<file path="config.mk">
export PLATFORM = asap7
export DESIGN_NAME = alu_issue_unit
export DESIGN_NICKNAME = d
export VERILOG_FILES = /design/src/rtl/alu_issue_unit_pkg.sv /design/src/rtl/alu_issue_unit_instr_field_decode.sv /design/src/rtl/alu_issue_unit.sv
export SDC_FILE = /design/constraint.sdc
export NUM_CORES = 1
export LEC_CHECK = 0
export BUFFER_PORTS_ARGS = -buffer_cell BUFx2_ASAP7_75t_R
export CORE_ASPECT_RATIO = 0.6
export CORE_MARGIN = 0.75
export CORE_UTILIZATION = 53
export CORNER = WC
export DETAILED_ROUTE_END_ITERATION = 16
export MAX_ROUTING_LAYER = M5
export PLACE_DENSITY = 0.84
export SLEW_MARGIN = 30
export SYNTH_ARGS = -nofsm -noshare
export SYNTH_HDL_FRONTEND = slang
export SYNTH_SLANG_ARGS = --single-unit
</file>
<file path="constraint.sdc">
# times in ps, capacitances in fF
create_clock -name clock -period 500 [get_ports clock]
set_input_delay 50 -clock clock [delete_from_list [all_inputs] [get_ports clock]]
set_output_delay 50 -clock clock [all_outputs]
set_load 2 [all_outputs]
</file>
<file path="src/rtl/alu_issue_unit_pkg.sv">
// Shared constants for the ALU issue unit: widths, instruction field positions,
// opcode encodings, FSM states and the decoded-instruction struct.
package alu_issue_unit_pkg;

    localparam int WORD_SIZE   = 16;
    localparam int OPCODE_SIZE = 4;
    localparam int REG_ADDR_W  = 3;
    localparam int IMM_W       = 6;

    // Field layout: [opcode | rd | rs1 | rs2], with imm overlapping rs2 and the low bits
    localparam int OPC_LSB = WORD_SIZE - OPCODE_SIZE;
    localparam int RD_LSB  = OPC_LSB - REG_ADDR_W;
    localparam int RS1_LSB = RD_LSB - REG_ADDR_W;
    localparam int RS2_LSB = RS1_LSB - REG_ADDR_W;

    typedef logic [OPCODE_SIZE-1:0] opcode_t;

    localparam opcode_t OP_NOT  = 4'd0;
    localparam opcode_t OP_AND  = 4'd1;
    localparam opcode_t OP_OR   = 4'd2;
    localparam opcode_t OP_XOR  = 4'd3;
    localparam opcode_t OP_ADD  = 4'd4;
    localparam opcode_t OP_SUB  = 4'd5;
    localparam opcode_t OP_COMP = 4'd6;
    localparam opcode_t OP_LT   = 4'd7;
    localparam opcode_t OP_EQ   = 4'd8;
    localparam opcode_t OP_ANDI = 4'd9;
    localparam opcode_t OP_ADDI = 4'd10;

    typedef enum logic [1:0] {
        ST_IDLE  = 2'd0,
        ST_READ  = 2'd1,
        ST_ISSUE = 2'd2,
        ST_WB    = 2'd3
    } state_e;

    typedef struct packed {
        opcode_t                opcode;
        logic [REG_ADDR_W-1:0]  rd;
        logic [REG_ADDR_W-1:0]  rs1;
        logic [REG_ADDR_W-1:0]  rs2;
        logic [WORD_SIZE-1:0]   imm_sext;
        logic                   uses_imm;
    } fields_t;

    function automatic logic is_legal_op(input opcode_t op);
        return op <= OP_ADDI;
    endfunction

endpackage

</file>
<file path="src/rtl/alu_issue_unit_instr_field_decode.sv">
// Instruction field decoder: splits an instruction word into its fields.
// Purely combinational; no state, no backpressure.
module instr_field_decode
    import alu_issue_unit_pkg::*;
(
    input  logic [WORD_SIZE-1:0] instr,
    output fields_t              fields,
    output logic                 legal
);

    opcode_t op;

    always_comb begin
        op              = instr[OPC_LSB +: OPCODE_SIZE];
        fields.opcode   = op;
        fields.rd       = instr[RD_LSB  +: REG_ADDR_W];
        fields.rs1      = instr[RS1_LSB +: REG_ADDR_W];
        fields.rs2      = instr[RS2_LSB +: REG_ADDR_W];
        fields.imm_sext = {{(WORD_SIZE-IMM_W){instr[IMM_W-1]}}, instr[IMM_W-1:0]};
        fields.uses_imm = (op == OP_ANDI) || (op == OP_ADDI);
        legal           = is_legal_op(op);
    end

endmodule

</file>
<file path="src/rtl/alu_issue_unit.sv">
// ALU issue/writeback controller, one instruction in flight (IDLE/READ/ISSUE/WB).
// Latency: accept edge -> alu_enable 2 cycles, -> rf_we 3 cycles; 1 instr per 4 cycles.
// Backpressure: instr_ready only in IDLE; ALU_ISSUE_PERF_EN adds the retire counter.
module alu_issue_unit
    import alu_issue_unit_pkg::*;
(
    input  logic                    clock,
    input  logic                    reset,
    input  logic                    instr_valid,
    output logic                    instr_ready,
    input  logic [WORD_SIZE-1:0]    instr,
    output logic [REG_ADDR_W-1:0]   rf_raddr1,
    output logic [REG_ADDR_W-1:0]   rf_raddr2,
    input  logic [WORD_SIZE-1:0]    rf_rdata1,
    input  logic [WORD_SIZE-1:0]    rf_rdata2,
    output logic                    rf_we,
    output logic [REG_ADDR_W-1:0]   rf_waddr,
    output logic [WORD_SIZE-1:0]    rf_wdata,
    output logic [OPCODE_SIZE-1:0]  alu_opcode,
    output logic [WORD_SIZE-1:0]    alu_input1,
    output logic [WORD_SIZE-1:0]    alu_input2,
    output logic                    alu_enable,
    input  logic [WORD_SIZE-1:0]    alu_result,
    output logic                    done,
    output logic                    illegal_op,
    output logic [15:0]             retire_count
);

    state_e  state_q, state_d;
    fields_t dec;
    logic    dec_legal;
    fields_t fields_q, fields_d;
    logic    illegal_q, illegal_d;
    opcode_t              alu_opcode_q, alu_opcode_d;
    logic [WORD_SIZE-1:0] alu_in1_q, alu_in1_d;
    logic [WORD_SIZE-1:0] alu_in2_q, alu_in2_d;
    logic                 accept;

    instr_field_decode u_decode (
        .instr  (instr),
        .fields (dec),
        .legal  (dec_legal)
    );

    assign accept = instr_valid && (state_q == ST_IDLE);

    always_ff @(posedge clock or posedge reset) begin
        if (reset) begin
            state_q <= ST_IDLE;
        end else begin
            state_q <= state_d;
        end
    end

    // Illegal opcodes are consumed in IDLE and never leave it
    always_comb begin
        state_d = state_q;
        case (state_q)
            ST_IDLE:  if (accept && dec_legal) state_d = ST_READ;
            ST_READ:  state_d = ST_ISSUE;
            ST_ISSUE: state_d = ST_WB;
            ST_WB:    state_d = ST_IDLE;
            default:  state_d = ST_IDLE;
        endcase
    end

    always_comb begin
        fields_d     = fields_q;
        illegal_d    = accept && !dec_legal;
        alu_opcode_d = alu_opcode_q;
        alu_in1_d    = alu_in1_q;
        alu_in2_d    = alu_in2_q;
        if (accept && dec_legal) begin
            fields_d = dec;
        end
        if (state_q == ST_READ) begin
            alu_opcode_d = fields_q.opcode;
            alu_in1_d    = rf_rdata1;
            if (fields_q.uses_imm) begin
                alu_in2_d = fields_q.imm_sext;
            end else if (fields_q.opcode == OP_NOT) begin
                alu_in2_d = '0;
            end else begin
                alu_in2_d = rf_rdata2;
            end
        end
    end

    always_ff @(posedge clock or posedge reset) begin
        if (reset) begin
            fields_q     <= '0;
            illegal_q    <= 1'b0;
            alu_opcode_q <= '0;
            alu_in1_q    <= '0;
            alu_in2_q    <= '0;
        end else begin
            fields_q     <= fields_d;
            illegal_q    <= illegal_d;
            alu_opcode_q <= alu_opcode_d;
            alu_in1_q    <= alu_in1_d;
            alu_in2_q    <= alu_in2_d;
        end
    end

    always_comb begin
        instr_ready = (state_q == ST_IDLE);
        rf_raddr1   = '0;
        rf_raddr2   = '0;
        rf_we       = 1'b0;
        rf_waddr    = '0;
        rf_wdata    = '0;
        alu_enable  = (state_q == ST_ISSUE);
        done        = 1'b0;
        illegal_op  = illegal_q;
        alu_opcode  = alu_opcode_q;
        alu_input1  = alu_in1_q;
        alu_input2  = alu_in2_q;
        if (state_q == ST_READ) begin
            rf_raddr1 = fields_q.rs1;
            rf_raddr2 = fields_q.rs2;
        end
        // r0 is hardwired zero: the write is dropped but the instruction still retires
        if (state_q == ST_WB) begin
            rf_we    = (fields_q.rd != '0);
            rf_waddr = fields_q.rd;
            rf_wdata = alu_result;
            done     = 1'b1;
        end
    end

`ifdef ALU_ISSUE_PERF_EN
    logic [15:0] retire_q, retire_d;

    always_comb begin
        retire_d = retire_q;
        if (done) begin
            retire_d = retire_q + 16'd1;
        end
    end

    always_ff @(posedge clock or posedge reset) begin
        if (reset) begin
            retire_q <= '0;
        end else begin
            retire_q <= retire_d;
        end
    end

    assign retire_count = retire_q;
`else
    assign retire_count = '0;
`endif

endmodule

</file>
# Yosys cells after proc, flatten, opt, wreduce, memory -nomap -nowiden
# Index checks and enable logic that the tools add are counted.
[totals] inputBits=67 ff_bits=59 elab_cells=36 output_inout_bits=82
[classes] eq_ne=6 magnitude_cmp=1 reduce_logical=8 muxes=10
[ops] cell="two-way mux 16 bit" n=3
[ops] cell="two-way mux 3 bit" n=3
[ops] cell="equality test 4 bit (second input constant)" n=2
[ops] cell="one-hot mux 2 bit (4 select lines)" n=1
[ops] cell="equality test 2 bit (second input constant)" n=2
[ops] cell="less-or-equal comparator 4 bit (second input constant)" n=1
[ops] cell="logical NOT 4 bit" n=1
[ops] cell="logical AND 1 bit" n=3
[ops] cell="nonzero test 3 bit" n=1
[ops] cell="equality test 2 x 1 -> 1 bit (second input constant)" n=1
[ops] cell="logical NOT 2 bit" n=1
[ops] cell="two-way mux 1 bit" n=2
[ops] cell="two-way mux 2 bit" n=1
[ops] cell="inequality test 2 x 1 -> 1 bit (second input constant)" n=1
[ops] cell="logical NOT 1 bit" n=1
[ops] cell="logical OR 1 bit" n=1

# Longest topological paths before layout
# Gate-level depths: netlist (run 1).
[logic_depth] word_depth=5 depth_mapped=6

# Modules after synthesis
# Synthesis (run 1) repeated with hierarchy kept, for this count alone.
[unflattened] hier_cells=418 area_unflattened_um2=54.529
[by_module_without_submodules] module="alu_issue_unit" instances=1 cells_per_inst=384 area_each_um2=51.919 seq_area_each_um2=26.157
[by_module_without_submodules] module="instr_field_decode" instances=1 cells_per_inst=34 area_each_um2=2.610 seq_area_each_um2=0.000

# Worst setup path before layout (run 1)
# OpenSTA, ideal clock, no wires.
[synth_timing] path_kind="register to output" start="register state_q[1]" end="output port rf_wdata[10]" n_path_buf=2 t_arrival_ps=303.2 required_time_ps=450.0 setup_slack_ps=146.8 stages_incl_launch_ff=6 path_cell_list="DFFASRHQNx1 -> OR2x2 -> BUFx6f -> INVx4 -> BUFx6f -> AND2x4"
[synth_via] elab_chain_cells=2
[synth_rtl] item="start: declaration" line="alu_issue_unit.sv:29" source="state_e state_q, state_d;"
[synth_rtl] item="start signal: assignment" line="alu_issue_unit.sv:51" source="state_q <= state_d;"
[synth_rtl] item="equality test 2 bit" line="alu_issue_unit.sv:123" source="if (state_q == ST_WB) begin"
[synth_rtl] item="two-way mux 16 bit" line="alu_issue_unit.sv:123"
[synth_rtl] item="end: declaration" line="alu_issue_unit.sv:18" source="output logic [WORD_SIZE-1:0] rf_wdata,"
# No other way between the ends.

# Final worst setup path (run 1)
[layout_timing] start="register state_q[1]" end="output port rf_wdata[1]"
# Same word-level chain as after synthesis.

==> impl_metrics.ini, run 1 <==
[worst_setup_path]
cp.required_ps = 450
crit_family = flip-flops
cp-end-kind = output port
cp.arrival_ps = 425
crit_buf_inv = 2
crit_type = reg -> out
cpMaxStageDelayCell = DFFASRHQNx1
r2r_slack_ps = 96
path_cells = OR2x2, INVx4, AND2x2, BUFx2
cp-start-kind = flip-flop
max_stage_delay_ps = 144
path_max_fanout = 17

[sta]
grt_setup_unrepaired = no
worst_slack_ps = 25.3
setup_viol_count_final = 0
final_hold_viol_count = 7
slew_violations = 0
fmax_mhz = 2110
fin_tns_setup_ps = 0
fin_crit_ps = 475
worst_slew_pin_slew_ps = 209
fin_worst_skew_ps = 5.30
min_period_over_period_pct = 94.9
max_slew_margin_pct = 34.7
whs_ps = -5.11

[grt]
grt_usage_pct = 13.2
grt_max_degree = 57
grt_pass1_wl_um = 1540
grt.overflow.total = 0
grt_pass1_vias = 3356

[final_layout]
final_cell_area_um2 = 58.9
nFillCells = 423
area_growth_pct = 32.8
finalNonFillerCells = 575
most-common-layout-cells = 170 x BUFx2, 58 x INVx1, 56 x DFFASRHQNx1, 56 x TIEHIx1, 30 x AOI22x1
fin_nets = 589
fin_util_pct = 71.3
drive_above_1_share_pct = 44.6
antenna_cells = 0
layout_commonest_cell = BUFx2

[power_and_ir_drop]
p_leak_nw = 571
ir_worst_vdd_v = 0.00253
powerDensity_nw_per_um2 = 10000
totalPowerFinal_mw = 0.590

[floorplan]
fp.coreArea_um2 = 82.6
die_x_um = 13.3
dieArea_um2 = 114
fp.dieH_um = 8.59
row_count = 26
start_util_pct = 53.7
ioPinCount = 149

[outcome]
outcome = finished, violations left
violations = negative hold slack

[job]
drv_cap = 0

[yosys]
synth-adder-area-share_pct = 0
synth_cells = 308
ys_warn_count = 1
synth_ff_type = DFFASRHQNx1
synth_seq_cells = 56
synthXorXnorAreaFrac_pct = 0.723
synth_simple_gate_area_share_pct = 16.0
async_flop_share_pct = 100
synth_cell_types = 28
synth_compound_area_share_pct = 21.2
synth_comb_area_leader = compound AO/OA/AOI/OAI gates
syn-cell-area_um2 = 44.4
ys_seq_area_share_pct = 47.8
syn_area_per_cell_um2 = 0.144

[placed_design]
dp_hpwl_um = 710
globalplace.congestion = 0.575
dp_cells = 533
placed_cell_area_um2 = 55.6
place_ws_ps = 74.1
port_buffers = 132

[detailed_routing]
final_antenna_net_count = 0
routed_wirelength_um = 936
viasPerCell = 6.17
drt_pass1_iterations = 3
route.detailed.drc = 0
vias = 3549
dr_wl_m4_um = 122
dr.first_iter.drc_count = 133
wl_m3_um = 394
wl_per_cell_um = 1.63
wl_m2_um = 364

[clocking]
ctsHtreeMaxLevel = 2
cts.path.max_buffers = 2
cts_buffers = 5
cts.clk_slew.worst_paths_ps = 48
clk_latency_ps = 85
root_buffer = BUFx4
clock_sinks = 56
tritoncts = built

[hold_path]
hp-class = in -> async
synthesized netlist by cell type, types with 2 or more instances:
cell	n	area share [%]
BUFx3	5	0.99
AO21x1	18	3.5
BUFx6f	6	2.0
BUFx2	22	3.6
AND3x1	5	0.99
AND4x1	3	0.69
INVx1	59	5.8
OA211x2	6	1.6
XOR2x2	2	0.72
NOR2x1	25	4.9
AND2x4	9	3.0
OA21x2	19	4.4
DFFASRHQNx1	56	48
BUFx12f	2	1.2
AOI21x1	5	1.3
OR3x1	17	3.4
NAND2x2	2	0.66
AOI22x1	30	9.9
AND2x2	8	1.6
final timing paths:
path,to,cells after the start,startpoint
max,rf_wdata[1],4,state_q[1]$_DFFE_PP0P_
min reg2reg,fields_q[3]$_DFFE_PP0P_,1,fields_q[3]$_DFFE_PP0P_
max reg2reg,alu_input2[8]$_DFFE_PP0P_,3,state_q[1]$_DFFE_PP0P_
max in group asynchronous,alu_input2[4]$_DFFE_PP0P_,2,reset
min,alu_input2[9]$_DFFE_PP0P_,2,reset
min in group clock,fields_q[29]$_DFFE_PP0P_,3,instr[15]
state kept, by name, indices dropped and copies added (netlist names):
signal      count
alu_input1     16
alu_input2     16
alu_opcode      4
fields_q       17
illegal_op      1
state_q         2
routing by layer:
metal / vias to the layer above / share of wire [%] / global-route usage, %
M4: 82 / 13 / 3.95
M5: 0 / 5.9 / 3.96
M3: 320 / 42 / 17.7
M7: - / 0 / -
M6: 0 / 0 / -
M2: 1822 / 39 / 24.7
M1: 1325 / - / -
cells by family after synthesis:
logic type             count (synthesis)
other                                  2
AO/OA/AOI/OAI                         80
buffers and inverters                 97
AND/OR/NAND/NOR                       71
XOR/XNOR                               2
flip-flops                            56
area by class of cell:
cell class	count	area [um2]	share of cell area [%]
Clock inverter	2	0.190	0.322
Sequential cell	56	21.2	36.0
Inverter	62	2.84	4.83
Tie cell	72	3.15	5.35
Clock buffer	6	0.583	0.990
Tap cell	52	1.52	2.57
Multi-Input combinational cell	153	16.8	28.6
Timing Repair Buffer	172	12.6	21.4
repair_timing:
item / CTS / global route
hold endpoints to repair: 31 / 0
setup endpoints to repair: 1 / 22
setup buffers: 0 / 2
hold buffers: 32 / 0
resized for setup: 1 / 0
pin swaps: 0 / 0
worst register-to-register path: stages (launching register included):
cell and delay (ps):
DFFASRHQNx1 147, BUFx3 81, OA211x2 109, AOI22x1 37
power breakdown:
group	internal, mW	switching, mW
clock network	0.0177	0.0326
registers	0.183	0.0357
logic	0.151	0.170
Note: power is estimated with default switching activity, not from simulation.
==> run 2: changes to the inputs <==
- CORE_UTILIZATION: 53 -> 55
- CTS_BUF_LIST: default -> BUFx8_ASAP7_75t_R
- PLACE_DENSITY: 0.84 -> 0.87
==> impl_metrics.ini, run 2 (synthesis results as in run 1) <==
[outcome]
outcome = complete, no violations

[final_layout]
top_register = fields_q
drive_above_1_share_pct = 40.8
fin_nets = 556
most-common-layout-cells = 136 x BUFx2, 58 x INVx1, 56 x DFFASRHQNx1, 56 x TIEHIx1, 30 x AOI22x1
antenna_cells = 0
finalNonFillerCells = 540
area_growth_pct = 28.1
final_cell_area_um2 = 56.9
largest_register_ffs = 17
layout_commonest_cell = BUFx2

[sta]
setup_viol_count_final = 0
fin_worst_skew_ps = 3.81
worst_slack_ps = 25.8
max_slew_margin_pct = 37.6
fin_crit_ps = 474
grt_setup_unrepaired = no
fmax_mhz = 2110
final_hold_viol_count = 0
worst_slew_pin_slew_ps = 200
slew_violations = 0
min_period_over_period_pct = 94.8
fin_tns_setup_ps = 0

[detailed_routing]
highest_layer = M5
drt_pass1_iterations = 4
final_antenna_net_count = 0
vias = 3344
wl_per_cell_um = 1.69
route.detailed.drc = 0
wl_m2_um = 343
dr_wl_m4_um = 144
routed_wirelength_um = 914
wl_m3_um = 376
viasPerCell = 6.19
dr.first_iter.drc_count = 95

[floorplan]
dieArea_um2 = 111
ioPinCount = 149
fp.coreArea_um2 = 78.0
start_util_pct = 56.9
fp.dieH_um = 8.46
row_count = 25
die_x_um = 13.1

[worst_setup_path]
cp.required_ps = 450
path_cells = BUFx3, OR2x2, INVx4, AND2x2, BUFx2
cp-end-kind = output port
crit_family = buffers and inverters
crit_type = reg -> out
cp_num_cells = 5
cp-start-kind = flip-flop
crit_buf_inv = 3
max_stage_delay_ps = 90
cp.arrival_ps = 424
worstRegToRegCells = 4
cpMaxStageDelayCell = DFFASRHQNx1
path_max_fanout = 23

[power_and_ir_drop]
powerDensity_nw_per_um2 = 10500
p_leak_nw = 549
ir_worst_vdd_v = 0.00266

[clocking]
cts.repair.resized = 0
root_buffer = BUFx8
cts_hold_buf = 0
cts_buffers = 5
tritoncts = built
clk_latency_ps = 70
cts.clk_slew.worst_paths_ps = 28
clock_sinks = 56
post-cts-setup-buffers = 0
cts.path.max_buffers = 2
ctsHtreeMaxLevel = 2

[grt]
grt_max_degree = 57
grt_usage_pct = 13.4
grt.overflow.total = 0
grt_pass1_vias = 3133
grt_pass1_wl_um = 1420

[hold_path]
hold_depth = 3
hp-class = in -> reg

[placed_design]
port_buffers = 132
placed_cell_area_um2 = 55.8
globalplace.congestion = 0.628
dp_hpwl_um = 734
dp_cells = 532
place_ws_ps = 90.4

[job]
drv_cap = 0
[run 2: layer usage]
| layer | track usage (%) | vias to the layer above |
|---|---|---|
| M7 | - | - |
| M6 | - | 0 |
| M5 | 3.76 | 0 |
| M4 | 4.55 | 68 |
| M3 | 18.3 | 327 |
| M2 | 24.4 | 1689 |
| M1 | - | 1260 |
[run 2: final timing paths]
| kind | startpoint | slack (ps) | endpoint |
|---|---|---|---|
| worst max-delay path | state_q[1]$_DFFE_PP0P_ | 26 | rf_wdata[2] |
| worst min-delay path | instr[0] | 11 | fields_q[1]$_DFFE_PP0P_ |
| worst min register to register | alu_opcode[1]$_DFFE_PP0P_ | 83 | alu_opcode[1]$_DFFE_PP0P_ |
| max in group asynchronous | reset | 422 | illegal_op$_DFF_PP0_ |
| min in group asynchronous | reset | 23 | alu_input2[14]$_DFFE_PP0P_ |
| worst max register to register | state_q[0]$_DFFE_PP0P_ | 82 | alu_input1[5]$_DFFE_PP0P_ |
[run 2: final cells by class]
cell class | count | area (um2)
Clock buffer | 5 | 0.875
Clock inverter | 3 | 0.219
Fill cell | 415 | 21.1
Inverter | 62 | 2.84
Multi-Input combinational cell | 153 | 16.8
Sequential cell | 56 | 21.2
Tap cell | 50 | 1.46
Tie cell | 72 | 3.15
Timing Repair Buffer | 139 | 10.3
[run 2: stage by stage]
stage          power (mW)  hold WS [ps]  utilization (%)
2_1_floorplan       0.472          51.1                -
5_1_grt             0.623          7.61             72.9
3_5_place_dp        0.541          83.9             71.5
6_report            0.599          10.6             72.9
4_1_cts             0.601          10.3             72.9
3_3_place_gp        0.535          83.6             71.5
[run 2: where the power goes]
part / total, mW / internal [mW] / switching, mW / leakage [nW]
Sequential: 0.221 / 0.184 / 0.0366 / 148
Clock: 0.0618 / 0.0286 / 0.0332 / 19.7
Combinational: 0.316 / 0.148 / 0.168 / 381
[run 2: worst register-to-register path: cells and delay by family (launching register included)]
kind,cells,stage delay (ps)
buf+inv,2,129
flops,1,149
compound gates,1,61
simple gates,1,51
==> run 3: changes to the inputs <==
- clock period: 500 -> 560 ps (I/O delays scaled with it)
==> impl_metrics.ini, run 3 (synthesis results as in run 1) <==
[final_layout]
top_register = fields_q
layout_commonest_cell = BUFx2
nFillCells = 382
most-common-layout-cells = 137 x BUFx2, 59 x INVx1, 56 x DFFASRHQNx1, 56 x TIEHIx1, 30 x AOI22x1
drive_above_1_share_pct = 40.4
antenna_cells = 0
largest_register_ffs = 17
fin_util_pct = 72.5
fin_nets = 554
area_growth_pct = 27.4

[clocking]
ctsHtreeMaxLevel = 2
cts_hold_buf = 0
tritoncts = built
cts.repair.resized = 0
cts.path.max_buffers = 2
cts.clk_slew.worst_paths_ps = 29
clock_sinks = 56
cts_buffers = 5
root_buffer = BUFx8
post-cts-setup-buffers = 0
clk_latency_ps = 71

[detailed_routing]
routed_wirelength_um = 937
drt_pass1_iterations = 3
viasPerCell = 6.18
wl_per_cell_um = 1.74
final_antenna_net_count = 0
route.detailed.drc = 0
dr.first_iter.drc_count = 93
vias = 3323

[hold_path]
holdPathEnd = fields_q[21]$_DFFE_PP0P_
hold_depth = 3
hp-start = instr[7]
hp-class = in -> reg

[sta]
min_period_over_period_pct = 85.3
grt_setup_unrepaired = no
max_slew_margin_pct = 36.1
whs_ps = 16.5
fin_tns_setup_ps = 0
slew_violations = 0
worst_slack_ps = 82.2
fmax_mhz = 2090
worst_slew_pin_slew_ps = 205
final_hold_viol_count = 0
fin_crit_ps = 478
setup_viol_count_final = 0
fin_worst_skew_ps = 4.58

[worst_setup_path]
worstRegToRegCells = 3
cpMaxStageDelayCell = DFFASRHQNx1
cp.required_ps = 504
path_cells = OR2x2, INVx4, AND2x2, BUFx2
crit_family = flip-flops
crit_buf_inv = 2
r2r_slack_ps = 103
cp-start-kind = flip-flop
r2r-start = state_q[1]$_DFFE_PP0P_
max_stage_delay_ps = 148
path_max_fanout = 17
cp.arrival_ps = 422
r2r-end = alu_input1[5]$_DFFE_PP0P_
crit_type = reg -> out
cp-end-kind = output port

[grt]
grt_pass1_vias = 3013
grt_pass1_wl_um = 1420
grt.overflow.total = 0
grt_usage_pct = 13.4
grt_max_degree = 57

[floorplan]
fp.coreArea_um2 = 78.0
fp.dieH_um = 8.46
start_util_pct = 56.9
ioPinCount = 149
dieArea_um2 = 111
row_count = 25
die_x_um = 13.1

[power_and_ir_drop]
ir_worst_vdd_v = 0.00279
p_leak_nw = 542
powerDensity_nw_per_um2 = 9420

[placed_design]
dp_hpwl_um = 729
port_buffers = 132
place_ws_ps = 113
globalplace.congestion = 0.639

[outcome]
outcome = complete, no violations

[job]
drv_cap = 0
run 3: power breakdown:
part           internal [mW]  total (mW)  switching [mW]  leakage, nW
sequential             0.165       0.198          0.0333          148
combinational          0.130       0.280           0.150          375
clock                 0.0251      0.0543          0.0291         18.6
total                  0.320       0.533           0.212          542
run 3: worst max-delay path by stage:
stage                      startpoint                         to  slack [ps]  depth (start not counted)
6_report       state_q[1]$_DFFE_PP0P_                rf_wdata[0]          82                          4
5_1_grt        state_q[1]$_DFFE_PP0P_               rf_wdata[15]          68                          4
4_1_cts        state_q[1]$_DFFE_PP0P_                rf_wdata[0]          81                          4
3_5_place_dp   state_q[1]$_DFFE_PP0P_  alu_input1[5]$_DFFE_PP0P_         113                          3
3_3_place_gp   state_q[1]$_DFFE_PP0P_  alu_input1[0]$_DFFE_PP0P_         118                          3
2_1_floorplan  state_q[1]$_DFFE_PP0P_               rf_wdata[10]         201                          5
run 3: worst min-delay path, stage by stage:
cell	delay, ps
BUFx2	24
NOR2x1	17
AOI22x1	15
run 3: layer usage:
layer | global-route usage, % | routed length, um
M2 | 23.9 | 338
M3 | 18.5 | 393
M4 | 4.59 | 150
M5 | 3.88 | 55
M6 | - | 0
M7 | - | 0
run 3: stage by stage:
step / area, um2 / total power, mW / cells
2_1_floorplan: 47.4 / 0.422 / 378
3_3_place_gp: 55.5 / 0.476 / 530
3_5_place_dp: 55.5 / 0.481 / 530
4_1_cts: 56.5 / 0.534 / 538
5_1_grt: 56.5 / 0.553 / 538
6_report: 56.5 / 0.533 / 538
run 3: final cells by class:
cell class,instances,area [um2],area share (%)
flip-flops and latches,56,21.2,37.5
clock buffers,5,0.875,1.55
repair buffers,137,9.99,17.7
well taps,50,1.46,2.58
multi-input cells,153,16.8,29.8
clock inverters,3,0.175,0.309
tie cells,72,3.15,5.57
inverters,62,2.84,5.03
